This design was run with a modified .lib file in place of the original IHP SG13G2 PDK's. Gate delays, capacitances and power were changed (see the excerpt below), so these are not the results of the original IHP SG13G2. The PDK's .lef, .gds and wire RC files are unchanged.

File: src/rtl/mic1_microsequencer.sv
// MIC-1 microsequencer: fetches microwords into the MIR, drives datapath controls, and
// computes the next MPC from JAMN/JAMZ/JMPC. Define SINGLE_STEP_EN to gate LOAD on a step input.
module mic1_microsequencer #(
  parameter logic [8:0] HALT_ADDR  = 9'h1FF,
  parameter logic [8:0] START_ADDR = 9'h000
) (
  input  logic        clk,
  input  logic        reset_n,
  input  logic        start,
`ifdef SINGLE_STEP_EN
  input  logic        step,
`endif
  output logic [8:0]  cs_addr,
  input  logic [35:0] cs_data,
  input  logic [31:0] alu_out,
  input  logic [7:0]  mbr,
  input  logic        mem_ready,
  output logic        f0,
  output logic        f1,
  output logic        ena,
  output logic        enb,
  output logic        inva,
  output logic        inc,
  output logic        sll8,
  output logic        sra1,
  output logic [8:0]  c_wr,
  output logic        mem_rd,
  output logic        mem_wr,
  output logic        mem_fetch,
  output logic [3:0]  bsel,
  output logic        n_flag,
  output logic        z_flag,
  output logic        halted,
  output logic [8:0]  mpc
);

  typedef enum logic [2:0] {
    S_IDLE,
    S_LOAD,
    S_EXEC,
    S_WAIT,
    S_HALTED
  } state_t;

  state_t      state, state_nx;
  logic [35:0] mir, mir_nx;
  logic [8:0]  mpc_nx, pending_mpc, pending_nx;
  logic        n_nx, z_nx, halted_nx;
  logic        load_go;

  logic [8:0]  mir_next_addr;
  logic        mir_jmpc, mir_jamn, mir_jamz;
  logic        mir_write, mir_read, mir_fetch;
  logic        mem_req;
  logic        n_new, z_new;
  logic [8:0]  jump_addr;

  assign mir_next_addr = mir[35:27];
  assign mir_jmpc      = mir[26];
  assign mir_jamn      = mir[25];
  assign mir_jamz      = mir[24];
  assign mir_write     = mir[6];
  assign mir_read      = mir[5];
  assign mir_fetch     = mir[4];
  assign mem_req       = mir_write | mir_read | mir_fetch;

  assign cs_addr = mpc;

`ifdef SINGLE_STEP_EN
  assign load_go = step;
`else
  assign load_go = 1'b1;
`endif

  // Flags feeding the jump are this cycle's, not the latched ones.
  assign n_new = alu_out[31];
  assign z_new = (alu_out == '0);

  always_comb begin
    jump_addr = mir_next_addr;
    if ((mir_jamn && n_new) || (mir_jamz && z_new))
      jump_addr[8] = 1'b1;
    if (mir_jmpc)
      jump_addr[7:0] = mir_next_addr[7:0] | mbr;
  end

  always_ff @(posedge clk or negedge reset_n) begin
    if (!reset_n) begin
      state       <= S_IDLE;
      mpc         <= '0;
      mir         <= '0;
      n_flag      <= 1'b0;
      z_flag      <= 1'b0;
      halted      <= 1'b0;
      pending_mpc <= '0;
    end else begin
      state       <= state_nx;
      mpc         <= mpc_nx;
      mir         <= mir_nx;
      n_flag      <= n_nx;
      z_flag      <= z_nx;
      halted      <= halted_nx;
      pending_mpc <= pending_nx;
    end
  end

  always_comb begin
    state_nx   = state;
    mpc_nx     = mpc;
    mir_nx     = mir;
    n_nx       = n_flag;
    z_nx       = z_flag;
    halted_nx  = halted;
    pending_nx = pending_mpc;

    f0        = 1'b0;
    f1        = 1'b0;
    ena       = 1'b0;
    enb       = 1'b0;
    inva      = 1'b0;
    inc       = 1'b0;
    sll8      = 1'b0;
    sra1      = 1'b0;
    c_wr      = '0;
    mem_rd    = 1'b0;
    mem_wr    = 1'b0;
    mem_fetch = 1'b0;
    bsel      = '0;

    unique case (state)
      S_IDLE, S_HALTED: begin
        if (start) begin
          mpc_nx    = START_ADDR;
          halted_nx = 1'b0;
          state_nx  = S_LOAD;
        end
      end

      S_LOAD: begin
        if (load_go) begin
          mir_nx   = cs_data;
          state_nx = S_EXEC;
        end
      end

      S_EXEC: begin
        sll8      = mir[23];
        sra1      = mir[22];
        f0        = mir[21];
        f1        = mir[20];
        ena       = mir[19];
        enb       = mir[18];
        inva      = mir[17];
        inc       = mir[16];
        c_wr      = mir[15:7];
        mem_wr    = mir_write;
        mem_rd    = mir_read;
        mem_fetch = mir_fetch;
        bsel      = mir[3:0];

        n_nx = n_new;
        z_nx = z_new;

        if (mem_req && !mem_ready) begin
          pending_nx = jump_addr;
          state_nx   = S_WAIT;
        end else if (jump_addr == HALT_ADDR) begin
          mpc_nx    = jump_addr;
          halted_nx = 1'b1;
          state_nx  = S_HALTED;
        end else begin
          mpc_nx   = jump_addr;
          state_nx = S_LOAD;
        end
      end

      S_WAIT: begin
        mem_wr    = mir_write;
        mem_rd    = mir_read;
        mem_fetch = mir_fetch;
        if (mem_ready) begin
          mpc_nx = pending_mpc;
          if (pending_mpc == HALT_ADDR) begin
            halted_nx = 1'b1;
            state_nx  = S_HALTED;
          end else begin
            state_nx = S_LOAD;
          end
        end
      end

      default: state_nx = S_IDLE;
    endcase
  end

endmodule

File: config.mk
export PLATFORM = ihp-sg13g2
export DESIGN_NAME = mic1_microsequencer
export DESIGN_NICKNAME = d
export VERILOG_FILES = /design/src/rtl/mic1_microsequencer.sv
export SDC_FILE = /design/constraint.sdc
export NUM_CORES = 1
export LEC_CHECK = 0
export BUFFER_PORTS_ARGS = -buffer_cell sg13g2_buf_2
export CAP_MARGIN = 25
export CORE_UTILIZATION = 50
export CTS_CLUSTER_SIZE = 6
export DETAILED_ROUTE_END_ITERATION = 6
export LIB_FILES = /design/modified/sg13g2_stdcell_typ_1p20V_25C.lib
export PLACE_DENSITY = 0.82
export REMOVE_ABC_BUFFERS = 1
export SKIP_CTS_REPAIR_TIMING = 1
export SLEW_MARGIN = 15
export SYNTH_ARGS = -nofsm -noshare
export SYNTH_HDL_FRONTEND = slang
export SYNTH_SLANG_ARGS = --single-unit
File: constraint.sdc
create_clock -name clk -period 1.7 [get_ports clk]
set_input_delay 0.255 -clock clk [delete_from_list [all_inputs] [get_ports clk]]
set_output_delay 0.255 -clock clk [all_outputs]
set_load 0.1 [all_outputs]
File: ihp-sg13g2_excerpts/config.mk
# From ihp-sg13g2/config.mk (excerpt)
# The design's config.mk overrides what is set with ?=.
export DONT_USE_CELLS += \
sg13g2_lgcp_1 \
sg13g2_sighold \
sg13g2_slgcp_1 \
sg13g2_dfrbp_2
export CORE_MARGIN ?= 17.5
export PLACE_DENSITY ?= 0.65
export MIN_ROUTING_LAYER    ?= Metal2
export MAX_ROUTING_LAYER    ?= Metal5
File: ihp-sg13g2_excerpts/tech.lef
# From ihp-sg13g2/lef/sg13g2_tech.lef (excerpt)
LAYER Metal2
  TYPE ROUTING ;
  DIRECTION VERTICAL ;
  PITCH 0.48 ;
  WIDTH 0.20 ;
END Metal2
LAYER Metal3
  TYPE ROUTING ;
  DIRECTION HORIZONTAL ;
  PITCH 0.42 ;
  WIDTH 0.20 ;
END Metal3
LAYER Metal4
  TYPE ROUTING ;
  DIRECTION VERTICAL ;
  PITCH 0.48 ;
  WIDTH 0.20 ;
END Metal4
LAYER Metal5
  TYPE ROUTING ;
  DIRECTION HORIZONTAL ;
  PITCH 0.42 ;
  WIDTH 0.20 ;
END Metal5
# From ihp-sg13g2/lef/sg13g2_stdcell.lef (excerpt)
SITE CoreSite
  CLASS CORE ;
  SIZE 0.48 BY 3.78 ;
END CoreSite
File: ihp-sg13g2_excerpts/setRC.tcl
# From ihp-sg13g2/setRC.tcl (excerpt)
# Resistance in kohm and capacitance in pF, per um of wire. Final timing uses extracted values instead.
set_layer_rc -layer Metal2 -resistance 2.53519E-03 -capacitance 1.69121E-04
set_layer_rc -layer Metal3 -resistance 1.54329E-03 -capacitance 1.82832E-04
set_layer_rc -layer Metal4 -resistance 6.31424E-04 -capacitance 1.66454E-04
set_layer_rc -layer Metal5 -resistance 6.84051E-04 -capacitance 8.57431E-05
set_wire_rc -signal -resistance 2.07259E-03 -capacitance 1.73072E-04
set_wire_rc -clock -resistance 2.48603E-03 -capacitance 1.44812E-04
File: ihp-sg13g2_excerpts/modified/cells.lib
/* modified .lib (not the original values) */
/* An excerpt, not the whole library; the values are the modified ones that the flow read. It holds,
   for a selection of cell families, the type with the most instances after synthesis of the first
   run. It also covers part of the worst setup path after synthesis of the first run. Delay tables
   are given for some arcs of that path, cut to the rows and columns near its slews and loads.
   Further tables are examples, with their first few index points only. Everything else is left out.
   */
/* /design/modified/sg13g2_stdcell_typ_1p20V_25C.lib (modified) */
library (sg13g2_stdcell_typ_1p20V_25C) {
  delay_model : table_lookup;
  capacitive_load_unit (1,pf);
  leakage_power_unit : "1pW";
  time_unit : "1ns";
  voltage_unit : "1V";
  nom_voltage : 1.2;
  power_lut_template (POWER_7x7ds1) {
    variable_1 : input_transition_time;
    variable_2 : total_output_net_capacitance;
  }
  lu_table_template (TIMING_DELAY_7x7ds1) {
    variable_1 : input_net_transition;
    variable_2 : total_output_net_capacitance;
  }
  power_lut_template (passive_POWER_7x1ds1) {
    variable_1 : input_transition_time;
  }
  cell (sg13g2_a21oi_1) {
    area : 9.072;
    cell_leakage_power : 82.4234;
    pin (Y) {
      direction : "output";
      function : "!((A1*A2)+B1)";
      max_capacitance : 0.3;
      timing () {
        related_pin : "A1";
        timing_sense : negative_unate;
        timing_type : combinational;
        cell_rise (TIMING_DELAY_7x7ds1) {
          index_1 ("0.0186, 0.0966");
          index_2 ("0.001, 0.0234, 0.039");
          values ( \
            "0.0351826, 0.134027, 0.201552", \
            "0.0544859, 0.158371, 0.226214" \
          );
        }
      }
      internal_power () {
        related_pin : "B1";
        rise_power (POWER_7x7ds1) {
          index_1 ("0.0186, 0.0966");
          index_2 ("0.001, 0.0234");
          values ( \
            "0.00136696, 0.0016397", \
            "0.00133073, 0.00148801" \
          );
        }
      }
    }
    pin (A1) {
      direction : "input";
      capacitance : 0.00217002;
    }
    pin (A2) {
      direction : "input";
      capacitance : 0.00219563;
    }
    pin (B1) {
      direction : "input";
      capacitance : 0.00207237;
    }
  }
  cell (sg13g2_and2_1) {
    area : 9.072;
    cell_leakage_power : 115.592;
    pin (X) {
      direction : "output";
      function : "(A*B)";
      max_capacitance : 0.3;
      timing () {
        related_pin : "B";
        timing_sense : positive_unate;
        timing_type : combinational;
        cell_rise (TIMING_DELAY_7x7ds1) {
          index_1 ("0.0186, 0.0966, 0.174");
          index_2 ("0.039, 0.0648, 0.108");
          values ( \
            "0.130141, 0.180988, 0.265933", \
            "0.152693, 0.203561, 0.288614", \
            "0.168549, 0.21951, 0.304439" \
          );
        }
      }
    }
    pin (A) {
      direction : "input";
      capacitance : 0.00272054;
    }
    pin (B) {
      direction : "input";
      capacitance : 0.00271365;
    }
  }
  cell (sg13g2_buf_1) {
    area : 7.2576;
    cell_leakage_power : 119.142;
    pin (X) {
      direction : "output";
      function : "A";
      max_capacitance : 0.3;
      timing () {
        related_pin : "A";
        timing_sense : positive_unate;
        timing_type : combinational;
        cell_rise (TIMING_DELAY_7x7ds1) {
          index_1 ("0.0186, 0.0966");
          index_2 ("0.001, 0.0234, 0.039");
          values ( \
            "0.0332996, 0.0772611, 0.106457", \
            "0.0555928, 0.0999828, 0.129226" \
          );
        }
      }
    }
    pin (A) {
      direction : "input";
      capacitance : 0.00228602;
    }
  }
  cell (sg13g2_dfrbpq_1) {
    area : 48.9888;
    cell_leakage_power : 541.147;
    pin (Q) {
      direction : "output";
      function : "IQ";
      max_capacitance : 0.3;
      timing () {
        related_pin : "CLK";
        timing_sense : non_unate;
        timing_type : rising_edge;
        cell_fall (TIMING_DELAY_7x7ds1) {
          index_1 ("0.0186, 0.0966, 0.174");
          index_2 ("0.001, 0.0234");
          values ( \
            "0.111085, 0.150565", \
            "0.138164, 0.177734", \
            "0.156367, 0.195917" \
          );
        }
      }
    }
    pin (CLK) {
      direction : "input";
      capacitance : 0.00204956;
      internal_power () {
        rise_power (passive_POWER_7x1ds1) {
          index_1 ("0.0186, 0.0966");
          values ( \
            "0.0106049, 0.0102341" \
          );
        }
      }
    }
    pin (D) {
      direction : "input";
      capacitance : 0.00105052;
    }
    pin (RESET_B) {
      direction : "input";
      capacitance : 0.00376413;
    }
    ff (IQ,IQN) {
      clear : "RESET_B'";
      clocked_on : "CLK";
      next_state : "D";
    }
  }
  cell (sg13g2_inv_1) {
    area : 5.4432;
    cell_leakage_power : 61.1131;
    pin (Y) {
      direction : "output";
      function : "!(A)";
      max_capacitance : 0.3;
      timing () {
        related_pin : "A";
        timing_sense : negative_unate;
        timing_type : combinational;
        cell_rise (TIMING_DELAY_7x7ds1) {
          index_1 ("0.0186, 0.0966");
          index_2 ("0.001, 0.0234, 0.039");
          values ( \
            "0.0123388, 0.0509381, 0.0768822", \
            "0.0239, 0.0764274, 0.103405" \
          );
        }
      }
    }
    pin (A) {
      direction : "input";
      capacitance : 0.00309685;
    }
  }
  cell (sg13g2_mux2_1) {
    area : 18.144;
    cell_leakage_power : 295.607;
    pin (X) {
      direction : "output";
      function : "(!S*A0)+(S*A1)";
      max_capacitance : 0.3;
      timing () {
        related_pin : "A0";
        timing_sense : positive_unate;
        timing_type : combinational;
        cell_rise (TIMING_DELAY_7x7ds1) {
          index_1 ("0.0186, 0.0966");
          index_2 ("0.001, 0.0234, 0.039");
          values ( \
            "0.0412141, 0.0780547, 0.101211", \
            "0.0597405, 0.0967547, 0.119962" \
          );
        }
      }
      internal_power () {
        related_pin : "S";
        rise_power (POWER_7x7ds1) {
          index_1 ("0.0186, 0.0966");
          index_2 ("0.001, 0.0234, 0.039");
          values ( \
            "0.0056276, 0.00586357, 0.00588062", \
            "0.00557097, 0.00579497, 0.00583118" \
          );
        }
      }
    }
    pin (A0) {
      direction : "input";
      capacitance : 0.00225225;
    }
    pin (A1) {
      direction : "input";
      capacitance : 0.00233653;
    }
    pin (S) {
      direction : "input";
      capacitance : 0.00409075;
    }
  }
  cell (sg13g2_nand2b_1) {
    area : 9.072;
    pin (Y) {
      direction : "output";
      function : "!(!A_N*B)";
      max_capacitance : 0.3;
      timing () {
        related_pin : "A_N";
        timing_sense : positive_unate;
        timing_type : combinational;
        cell_fall (TIMING_DELAY_7x7ds1) {
          index_1 ("0.0186, 0.0966");
          index_2 ("0.001, 0.0234, 0.039");
          values ( \
            "0.0501202, 0.126949, 0.178212", \
            "0.0758865, 0.15319, 0.204576" \
          );
        }
      }
    }
    pin (A_N) {
      direction : "input";
      capacitance : 0.00165921;
    }
    pin (B) {
      direction : "input";
      capacitance : 0.00223877;
    }
  }
  cell (sg13g2_nand4_1) {
    area : 10.8864;
    cell_leakage_power : 93.4032;
    pin (Y) {
      direction : "output";
      function : "!(A*B*C*D)";
      max_capacitance : 0.3;
    }
    pin (A) {
      direction : "input";
      capacitance : 0.00212456;
    }
    pin (B) {
      direction : "input";
      capacitance : 0.00222765;
    }
    pin (C) {
      direction : "input";
      capacitance : 0.00224151;
    }
    pin (D) {
      direction : "input";
      capacitance : 0.00221951;
    }
  }
  cell (sg13g2_nor2_1) {
    area : 7.2576;
    cell_leakage_power : 96.1913;
    pin (Y) {
      direction : "output";
      function : "!(A+B)";
      max_capacitance : 0.3;
    }
    pin (A) {
      direction : "input";
      capacitance : 0.00334475;
    }
    pin (B) {
      direction : "input";
      capacitance : 0.00321097;
    }
  }
  cell (sg13g2_nor2_2) {
    area : 10.8864;
    pin (Y) {
      direction : "output";
      function : "!(A+B)";
      max_capacitance : 0.3;
      timing () {
        related_pin : "B";
        timing_sense : negative_unate;
        timing_type : combinational;
        cell_rise (TIMING_DELAY_7x7ds1) {
          index_1 ("0.0186, 0.0966");
          index_2 ("0.001, 0.0234");
          values ( \
            "0.019879, 0.063563", \
            "0.0330143, 0.0852749" \
          );
        }
      }
    }
    pin (A) {
      direction : "input";
      capacitance : 0.00638365;
    }
    pin (B) {
      direction : "input";
      capacitance : 0.00616475;
    }
  }
  cell (sg13g2_o21ai_1) {
    area : 9.072;
    cell_leakage_power : 141.837;
    pin (Y) {
      direction : "output";
      function : "!((A1+A2)*B1)";
      max_capacitance : 0.3;
      timing () {
        related_pin : "A1";
        timing_sense : negative_unate;
        timing_type : combinational;
        cell_rise (TIMING_DELAY_7x7ds1) {
          index_1 ("0.0186, 0.0966");
          index_2 ("0.001, 0.0234");
          values ( \
            "0.0528048, 0.176665", \
            "0.0753252, 0.202265" \
          );
        }
      }
    }
    pin (A1) {
      direction : "input";
      capacitance : 0.00337155;
    }
    pin (A2) {
      direction : "input";
      capacitance : 0.0033406;
    }
    pin (B1) {
      direction : "input";
      capacitance : 0.00320963;
    }
  }
  cell (sg13g2_or2_1) {
    area : 9.072;
    cell_leakage_power : 81.5754;
    pin (X) {
      direction : "output";
      function : "(A+B)";
      max_capacitance : 0.3;
      timing () {
        related_pin : "A";
        timing_sense : positive_unate;
        timing_type : combinational;
        cell_rise (TIMING_DELAY_7x7ds1) {
          index_1 ("0.0186, 0.0966");
          index_2 ("0.001, 0.0234, 0.039");
          values ( \
            "0.0281833, 0.0611705, 0.082887", \
            "0.0467652, 0.080014, 0.101757" \
          );
        }
      }
    }
    pin (A) {
      direction : "input";
      capacitance : 0.00237;
    }
    pin (B) {
      direction : "input";
      capacitance : 0.00220524;
    }
  }
}
(results with the modified .lib)
# [Cells and area after synthesis of the first run, for the excerpt's cell types]
[synth_cell_usage] cell_type="dfrbpq_1" count=60 area_um2=2939.3
[synth_cell_usage] cell_type="mux2_1" count=37 area_um2=671.3
[synth_cell_usage] cell_type="a21oi_1" count=31 area_um2=281.2
[synth_cell_usage] cell_type="nor2_1" count=30 area_um2=217.7
[synth_cell_usage] cell_type="and2_1" count=26 area_um2=235.9
[synth_cell_usage] cell_type="buf_1" count=20 area_um2=145.2
[synth_cell_usage] cell_type="nand4_1" count=5 area_um2=54.4
[synth_cell_usage] cell_type="o21ai_1" count=4 area_um2=36.3
[synth_cell_usage] cell_type="inv_1" count=4 area_um2=21.8
[synth_cell_usage] cell_type="nand2b_1" count=3 area_um2=27.2
[synth_cell_usage] cell_type="nor2_2" count=1 area_um2=10.9
[synth_cell_usage] cell_type="or2_1" count=1 area_um2=9.1
[synth_cell_usage] cell_type="types not in the excerpt (12)" count=44 area_um2=556.9
[synth_cell_usage] cell_type="total" count=266 area_um2=5207.3

# [Worst setup path after synthesis of the first run, arc by arc]
# No wires, ideal clock.
[synth_path_start] kind="register to output" launch_clock_arrival_ns=0.0000
[synth_arcs] cell_type="dfrbpq_1" arc="CLK -> Q" edges="rise -> fall" input_transition_ns=0.0000 fanout=7 load_pF=0.0188 cell_delay_ns=0.1360 t_out_ns=0.1360
[synth_arcs] cell_type="nand2b_1" arc="A_N -> Y" edges="fall -> fall" input_transition_ns=0.0472 fanout=2 load_pF=0.0083 cell_delay_ns=0.0845 t_out_ns=0.2206
[synth_arcs] cell_type="nor2_2" arc="B -> Y" edges="fall -> rise" input_transition_ns=0.0523 fanout=7 load_pF=0.0207 cell_delay_ns=0.0672 t_out_ns=0.2878
[synth_arcs] cell_type="buf_1" arc="A -> X" edges="rise -> rise" input_transition_ns=0.0676 fanout=10 load_pF=0.0277 cell_delay_ns=0.0996 t_out_ns=0.3874
[synth_arcs] cell_type="and2_1" arc="B -> X" edges="rise -> rise" input_transition_ns=0.0812 fanout=1 load_pF=0.1000 cell_delay_ns=0.2684 t_out_ns=0.6558
[synth_capture] arrival_ns=0.6558 t_required_ns=1.4450 path_slack_ns=0.7892

(results with the modified .lib)
==> impl_metrics.toml, run 1 <==
[outcome]
status = "complete, but fails checks"
violations = "max-fanout violations"

[die]
taps = 0
dieArea_mm2 = 0.0188
core_region_area_mm2 = 0.0100
die_w_um = 137
rows = 26
start_util = 0.521
io_pins = 125
fp.dieH_um = 137

[finish]
fillers = 482
area_delta_synth_final_pct = 30.2
instances_no_fill = 415
design_area_mm2 = 0.00678
layout-drive-gt1-share = 0.364
ff_latch_area_mm2 = 0.00294
final_cell_mix = "buf_2 (125), dfrbpq_1 (60), mux2_1 (37), a21oi_1 (31), nor2_1 (30)"
mostFrequentLayoutCell = "buf_2"
finalNetCount = 493
final_util = 0.678
antenna_cells = 0
multi_input_area_mm2 = 0.00209

[sta]
slew_headroom = 0.899
fmax_ghz = 0.838
setup_violations = 0
worst_pin_slew_ns = 0.254
drv_fanout = 1
fin_crit_ns = 1.19
rsz0062_at_grt = "no"
period_share = 0.702
slew_viol_final = 0
tns_ns = 0
finalHoldViolCount = 0
clock-skew-final_ns = 0.00202

[synthesis]
ys_ff_latch = 60
synthCells = 266
syn_area_per_cell_um2 = 19.6
ys_seq_area_frac = 0.564
synth.distinct_cells = 24
syn_area_mm2 = 0.00521
synthFlopType = "dfrbpq_1"
synth.top_cell.area_share = 0.564
yosys-top-cells-area = "dfrbpq_1 (56%), mux2_1 (13%), a21oi_1 (5.4%)"
ys_warn_count = 1
synth_largest_area_cell = "dfrbpq_1"

[placement]
placed_area_mm2 = 0.00636
io_buffers = 124
dpl.cell_count = 394
dp_hpwl_um = 9290
gp_congestion = 0.559

[detailed_routing]
drc = 0
vias_per_cell = 5.77
vias = 2396
ant_nets = 0
wire_per_inst_um = 27.7
drt_iter0_markers = 144
dr.pass1.iters = 4
routed_wl_um = 11500

[global_route]
grtUsagemetal3 = 0.129
busiest_layer = "Metal2"
grt_pass1_wl_um = 17800
grt_pass1_vias = 2575
grtUsagemetal4 = 0
grt_remaining_overflow = 0
grt_use_metal2 = 0.224
grtUsageTotal = 0.0853
antenna_found_initial = 0
grt_max_degree = 17

[pwr]
power_frac_seq = 0.509
ir_drop_mv = 18.8
switching_share = 0.365
total_leakage_power_nw = 189
p_sw_w = 0.00211
power_frac_comb = 0.353
pwr-share-clk = 0.138
intPower_w = 0.00366
p_per_area_mw_per_mm2 = 850

[worst_setup_path]
startpoint_type = "flip-flop"
crit_type = "reg -> out"
crit_slowest_cell = "dfrbpq_1"
path_cells = "nand2b_1, nor2_2, buf_1, and2_1, buf_2"
reg2regPathDepth = 6
worstPathArrival_ns = 0.94
cp-end-kind = "output port"
cp_slowest_stage_delay_ns = 0.18
reg2reg_from = "state[0]"
required_ns = 1.44
cp_num_buf_inv = 2
reg2reg_to = "mir[1]"
cp_max_fo = 8
r2r_slack_ns = 0.76
crit_family = "simple AND/OR/NAND/NOR gates"

[clock_tree]
clkTransAtPathRegs_ns = 0.02
cts-buffers-inserted = 17
clkLatencyLatePin_ns = 0.21
cts.sinks = 60
cts_root_buf = "buf_4"
clockBufferDepth = 2
cts_tree = "done"
h-tree-depth = 4

[min_path]
min_path_type = "in -> reg"
holdCritStartpoint = "cs_data[25]"
whs_endpoint = "mir[25]"
whs_path_depth = 2

[run]
cap_violations = 0
[cells in the mapped netlist, types with 2 or more instances]
master	n
a21oi_1	31
mux2_1	37
a22oi_1	2
a21o_1	10
inv_1	4
nand4_1	5
nor3_1	12
nor2_1	30
o21ai_1	4
and2_1	26
nand2b_1	3
nor4_1	4
nor4_2	6
buf_1	20
dfrbpq_1	60
nand2_1	2
a221oi_1	3
[area by class of cell]
cell class	count	share of cell area
sequential	60	0.433
inverter	4	0.00321
timing repair buffer	149	0.193
clock buffer	21	0.0621
multi-input combinational	181	0.308
[cell families after synthesis]
logic type / synth area share
AND/OR/NAND/NOR: 0.168
flip-flops: 0.564
AO/OA/AOI/OAI: 0.101
multiplexers: 0.133
buffers and inverters: 0.0338
[routing by layer]
layer / vias to the layer above / wire, um
Metal2: 1062 / 6250
Metal3: 50 / 4980
Metal4: 0 / 255
Metal5: - / 0
Metal1: 1284 / -
[flip-flops by register name (all words and copies together), names as in the netlist]
signal,cells
cs_addr,9
halted,1
mir,36
n_flag,1
pending_mpc,9
state,3
z_flag,1
[how the worst max path moves through the flow]
stage	startpoint	end	cells after the start
4_1_cts	state[2]	f1	5
3_5_place_dp	alu_out[3]	state[2]	6
3_3_place_gp	state[2]	f1	5
6_report	state[1]	f1	5
5_1_grt	state[1]	f1	5
2_1_floorplan	state[0]	mir[0]	3
[through the flow]
step           setup WS, ns  hold WS, ns  total power, W
6_report              0.507        0.159         0.00576
5_1_grt               0.414        0.136         0.00608
4_1_cts               0.487        0.148         0.00580
3_5_place_dp          0.686        0.195         0.00497
3_3_place_gp          0.722        0.195         0.00491
2_1_floorplan         0.276        0.187         0.00446
[power groups by stage]
| stage | clock (W) | combinational, W | sequential, W |
|---|---|---|---|
| global route | 0.000878 | 0.00220 | 0.00301 |
| global placement | 0 | 0.00198 | 0.00293 |
| detailed placement | 0 | 0.00203 | 0.00294 |
| CTS | 0.000818 | 0.00204 | 0.00294 |
| floorplan | 0 | 0.00124 | 0.00322 |
| finish | 0.000796 | 0.00203 | 0.00293 |
(Power assumes the default switching activity.)
==> run 2, diff against run 1 <==
Settings changed: ABC_AREA set to 1, CORE_UTILIZATION 50 to 45, PLACE_DENSITY 0.82 to 0.78.
Clock period 1.7 ns to 1.07 ns, I/O delays scaled along.
(results with the modified .lib)
==> run 2 against run 1 <==
Net effect: the flow still finishes with violations (max-fanout violations); synthesized area down 0.35%; power up 87%; worst setup slack worse by 0.42 ns; sequential share of layout area down 1.0 points; cell area up 2.4%; die area up 7.9%; core utilization down 6.5 points; sequential power up 64%; global-route usage down 0.89 points; largest cell class unchanged.
==> impl_metrics.toml, run 2 <==
[outcome]
status = "complete, but fails checks"
violations = "max-fanout violations"

[sta]
slew_headroom = 0.941
setup_violations = 0
drv_fanout = 1
setup_ws_ns = 0.0869
finalHoldViolCount = 0
hold-worst-slack_ns = 0.0686
clock-skew-final_ns = 0.00187
fin_crit_ns = 0.983
slew_viol_final = 0
rsz0062_at_grt = "no"
fmax_ghz = 1.02
worst_pin_slew_ns = 0.149
period_share = 0.919

[synthesis]
synth.top_cell.area_share = 0.566
synth_largest_area_cell = "dfrbpq_1"
ys_seq_area_frac = 0.566
synth.most_common_cell = "dfrbpq_1"
synthFlopType = "dfrbpq_1"
syn_area_per_cell_um2 = 18.3
synthCells = 283
ys_warn_count = 1
syn_area_mm2 = 0.00519
synth_common_cells = "dfrbpq_1 (60), nor2_1 (46), mux2_1 (39), nor2b_1 (26), nand2_1 (22)"
ys_ff_latch = 60
yosys-top-cells-area = "dfrbpq_1 (57%), mux2_1 (14%), nor2_1 (6.4%)"
synth.distinct_cells = 21

[detailed_routing]
vias_per_cell = 5.32
wire_per_inst_um = 25.7
vias = 2302
routed_wl_um = 11100
drt_iter0_markers = 83
ant_nets = 0
wirelength_metal2_um = 6060
drc = 0
dr_wl_metal3_um = 4930
dr.pass1.iters = 4
wl_metal4_um = 137

[placement]
io_buffers = 124
gp_congestion = 0.577
placed_area_mm2 = 0.00645
pre_cts_ws_ns = 0.250
dp_hpwl_um = 9150

[finish]
finalNetCount = 511
ff_latch_area_mm2 = 0.00294
layout-drive-gt1-share = 0.363
fillers = 590
design_area_mm2 = 0.00694
final_cell_mix = "buf_2 (107), dfrbpq_1 (60), nor2_1 (46), mux2_1 (39), nor2b_1 (26)"
area_delta_synth_final_pct = 33.8
multi_input_area_mm2 = 0.00198
regMostFlops = "mir"
antenna_cells = 0
largest_reg_flops = 36
mostFrequentLayoutCell = "buf_2"

[die]
core_region_area_mm2 = 0.0113
taps = 0
start_util = 0.458
rows = 28
fp.dieH_um = 142
io_pins = 125
dieArea_mm2 = 0.0203
die_w_um = 142

[pwr]
switching_share = 0.409
total_leakage_power_nw = 239
p_per_area_mw_per_mm2 = 1550
power_frac_comb = 0.437
power_frac_seq = 0.447
pwr-share-clk = 0.116
intPower_w = 0.00636
p_sw_w = 0.00439
ir_drop_mv = 13.3

[clock_tree]
cts_root_buf = "buf_4"
h-tree-depth = 4
cts.sinks = 60
cts_tree = "done"
cts-buffers-inserted = 17
clkTransAtPathRegs_ns = 0.02
clockBufferDepth = 2
clkLatencyLatePin_ns = 0.20

[worst_setup_path]
reg2regPathDepth = 10
cp_slowest_stage_delay_ns = 0.15
cp-end-kind = "output port"
startpoint_type = "flip-flop"
crit_cells = 8
crit_path_end = "c_wr[5]"
crit_slowest_cell = "dfrbpq_1"
startpoint = "state[1]"
required_ns = 0.91
path_cells = "inv_4, nor2_2, inv_4, nor2_2, inv_2, buf_1, nor2b_1, buf_2"
crit_family = "buffers and inverters"
cp_num_buf_inv = 5
worstPathArrival_ns = 0.82
reg2reg_to = "state[2]"
crit_type = "reg -> out"
cp_max_fo = 6
reg2reg_from = "mir[26]"
r2r_slack_ns = 0.24

[global_route]
grtUsageTotal = 0.0763
antenna_found_initial = 0
grt_remaining_overflow = 0
grt_pass1_vias = 2533
grt_max_degree = 17
grt_pass1_wl_um = 16700

[run]
cap_violations = 0

[min_path]
whs_path_depth = 2
min_path_type = "in -> reg"
[run 2: cell types whose count changed after synthesis, sizes merged, moves of 9 or more]
cell   previous run  this run
nor3             12         3
nor2b             1        26
a21oi            32        18
and2             26         0
nand2             2        22
nor2             31        52
inv               4        18
[run 2: layout make-up]
class,instances,share of cell area
repair buffers,148,0.214
multi-input cells,186,0.285
flip-flops and latches,60,0.423
clock buffers,21,0.0606
inverters,18,0.0167
[run 2: routing by layer]
| layer | track usage | share of wire |
|---|---|---|
| Metal5 | 0 | 0 |
| Metal4 | 0.00207 | 0.012 |
| Metal3 | 0.126 | 0.44 |
| Metal2 | 0.184 | 0.54 |
[run 2: worst min-delay path by stage]
stage / from / end / slack (ns)
after floorplan: mir[24] / mir[24] / 0.18
after global placement: mir[24] / mir[24] / 0.19
after detailed placement: mir[24] / mir[24] / 0.19
after CTS: cs_data[14] / mir[14] / 0.06
after global routing: cs_data[35] / mir[35] / 0.05
final: cs_data[35] / mir[35] / 0.07
[run 2: logic make-up after synthesis]
logic type	synth area share
flip-flops	0.566
AND/OR/NAND/NOR	0.173
buffers and inverters	0.0521
multiplexers	0.136
AO/OA/AOI/OAI	0.0720
[run 2: power groups by stage]
stage / clock, W / sequential (W) / combinational, W
6_report: 0.00125 / 0.00481 / 0.00470
5_1_grt: 0.00138 / 0.00491 / 0.00499
4_1_cts: 0.00129 / 0.00482 / 0.00466
3_5_place_dp: 0 / 0.00482 / 0.00465
3_3_place_gp: 0 / 0.00479 / 0.00455
2_1_floorplan: 0 / 0.00591 / 0.00247
[run 2: per-stage QoR]
| step | power [W] | std cells | setup TNS [ns] | util |
|---|---|---|---|---|
| finish | 0.0108 | 433 | 0 | 0.613 |
| global route | 0.0113 | 433 | 0 | 0.613 |
| CTS | 0.0108 | 433 | 0 | 0.607 |
| detailed placement | 0.00947 | 412 | 0 | 0.570 |
| global placement | 0.00933 | 412 | 0 | 0.570 |
| floorplan | 0.00838 | 264 | -3.13 | - |
==> run 3, diff against run 2 <==
Settings changed: BUFFER_PORTS_ARGS -buffer_cell sg13g2_buf_2 to unset, CORE_UTILIZATION 45 to 50, DONT_BUFFER_PORTS set to 1, PLACE_DENSITY 0.78 to 0.71.
(results with the modified .lib)
==> run 3 against run 2 <==
Net effect: the flow still finishes with violations (max-fanout violations); sequential cell count stayed put; critical path depth stayed put; worst hold slack worse by 0.047 ns; die area is 7.6% lower; final cell count is 23% lower.
==> impl_metrics.toml, run 3 (synthesis results as in run 2) <==
[pwr]
total_power_w = 0.0106
p_per_area_mw_per_mm2 = 1720
ir_drop_mv = 15.9
total_leakage_power_nw = 209

[sta]
rsz0062_at_grt = "no"
fmax_ghz = 1.02
clock-skew-final_ns = 0.00228
setup_violations = 0
slew_viol_final = 0
drv_fanout = 1
slew_headroom = 0.873
worst_pin_slew_ns = 0.318
finalHoldViolCount = 0
tns_ns = 0
period_share = 0.919
fin_crit_ns = 0.984

[finish]
regMostFlops = "mir"
final_cell_mix = "dfrbpq_1 (60), nor2_1 (46), mux2_1 (39), buf_8 (36), nor2b_1 (26)"
mostFrequentLayoutCell = "dfrbpq_1"
finalNetCount = 412
layout-drive-gt1-share = 0.198
fillers = 499
multi_input_area_mm2 = 0.00198
ff_latch_area_mm2 = 0.00294
largest_reg_flops = 36
antenna_cells = 0
area_delta_synth_final_pct = 19.0

[placement]
io_buffers = 0
gp_congestion = 0.555
dp_hpwl_um = 7970

[clock_tree]
clkTransAtPathRegs_ns = 0.02
clkLatencyLatePin_ns = 0.21
cts_root_buf = "buf_4"
cts-buffers-inserted = 17
cts_tree = "done"
cts.sinks = 60
clockBufferDepth = 2
h-tree-depth = 4

[die]
dieArea_mm2 = 0.0187
die_w_um = 137
fp.dieH_um = 137
rows = 26
start_util = 0.521
core_region_area_mm2 = 0.00995
taps = 0
io_pins = 125

[outcome]
violations = "max-fanout violations"
status = "complete, but fails checks"

[detailed_routing]
vias_per_cell = 5.81
dr.pass1.iters = 4
drt_iter0_markers = 115
vias = 1941
drc = 0
routed_wl_um = 9970
wire_per_inst_um = 29.9
ant_nets = 0

[worst_setup_path]
cp-end-kind = "output port"
reg2reg_from = "mir[26]"
worstPathArrival_ns = 0.82
startpoint = "state[1]"
required_ns = 0.91
startpoint_type = "flip-flop"
cp_max_fo = 8
crit_type = "reg -> out"

[global_route]
grt_pass1_wl_um = 15300
grt_max_degree = 61
antenna_found_initial = 0
grt_pass1_vias = 2146
grt_remaining_overflow = 0
grtUsageTotal = 0.0758

[run]
cap_violations = 0

[min_path]
min_path_type = "in -> async"
==> run 3: changes by cell type in the layout (fill, tap and decap cells not counted) <==
cell   before  now
buf_4      13    2
buf_1      25   17
buf_8      24   36
buf_2     107   15
==> run 3: final cells by class <==
cell class                      instances  share of cell area
Timing Repair Buffer                   49               0.116
Multi-Input combinational cell        186               0.321
Sequential cell                        60               0.476
Inverter                               18              0.0188
Clock buffer                           21              0.0682
==> run 3: routing by layer <==
layer / track usage / wire length [um] / up-vias
Metal5: 0 / 0 / -
Metal3: 0.119 / 4360 / 34
Metal4: 0.000492 / 164 / 0
Metal1: - / - / 1077
Metal2: 0.193 / 5450 / 830
==> run 3: power by group <==
| group | switching (W) | internal, W | total, W |
|---|---|---|---|
| sequential | 0.000475 | 0.00442 | 0.00490 |
| combinational | 0.00326 | 0.00120 | 0.00446 |
| clock | 0.000556 | 0.000704 | 0.00126 |
==> run 3: worst paths after layout <==
| check | endpoint | slack (ns) | cells past startpoint |
|---|---|---|---|
| worst min-delay path | mir[15] | 0.02 | 0 |
| min in group clk | mir[4] | 0.02 | 2 |
| worst min register to register | mir[31] | 0.20 | 1 |
| worst max register to register | state[2] | 0.26 | 10 |
| max in group asynchronous | cs_addr[1] | 1.02 | 0 |
| worst max-delay path | ena | 0.09 | 8 |
==> run 3: metrics by stage <==
stage,setup slack (ns),hold slack [ns],area [um^2],cells,utilization
after floorplan,-0.0851,0.182,5030,264,-
after global placement,0.296,0.189,5740,313,0.577
after detailed placement,0.251,0.192,5740,313,0.577
after CTS,0.0215,0.0122,6160,334,0.619
after global routing,0.00234,0.000420,6170,334,0.620
final,0.0864,0.0216,6170,334,0.620
==> run 3: worst max-delay path, stage by stage, from the launching register on <==
cell and delay [ns]:
dfrbpq_1 0.15, inv_4 0.02, nor2_2 0.06, inv_4 0.03, nor2_2 0.06, inv_2 0.05, buf_2 0.09, nor2b_1 0.08
buf_8 0.08
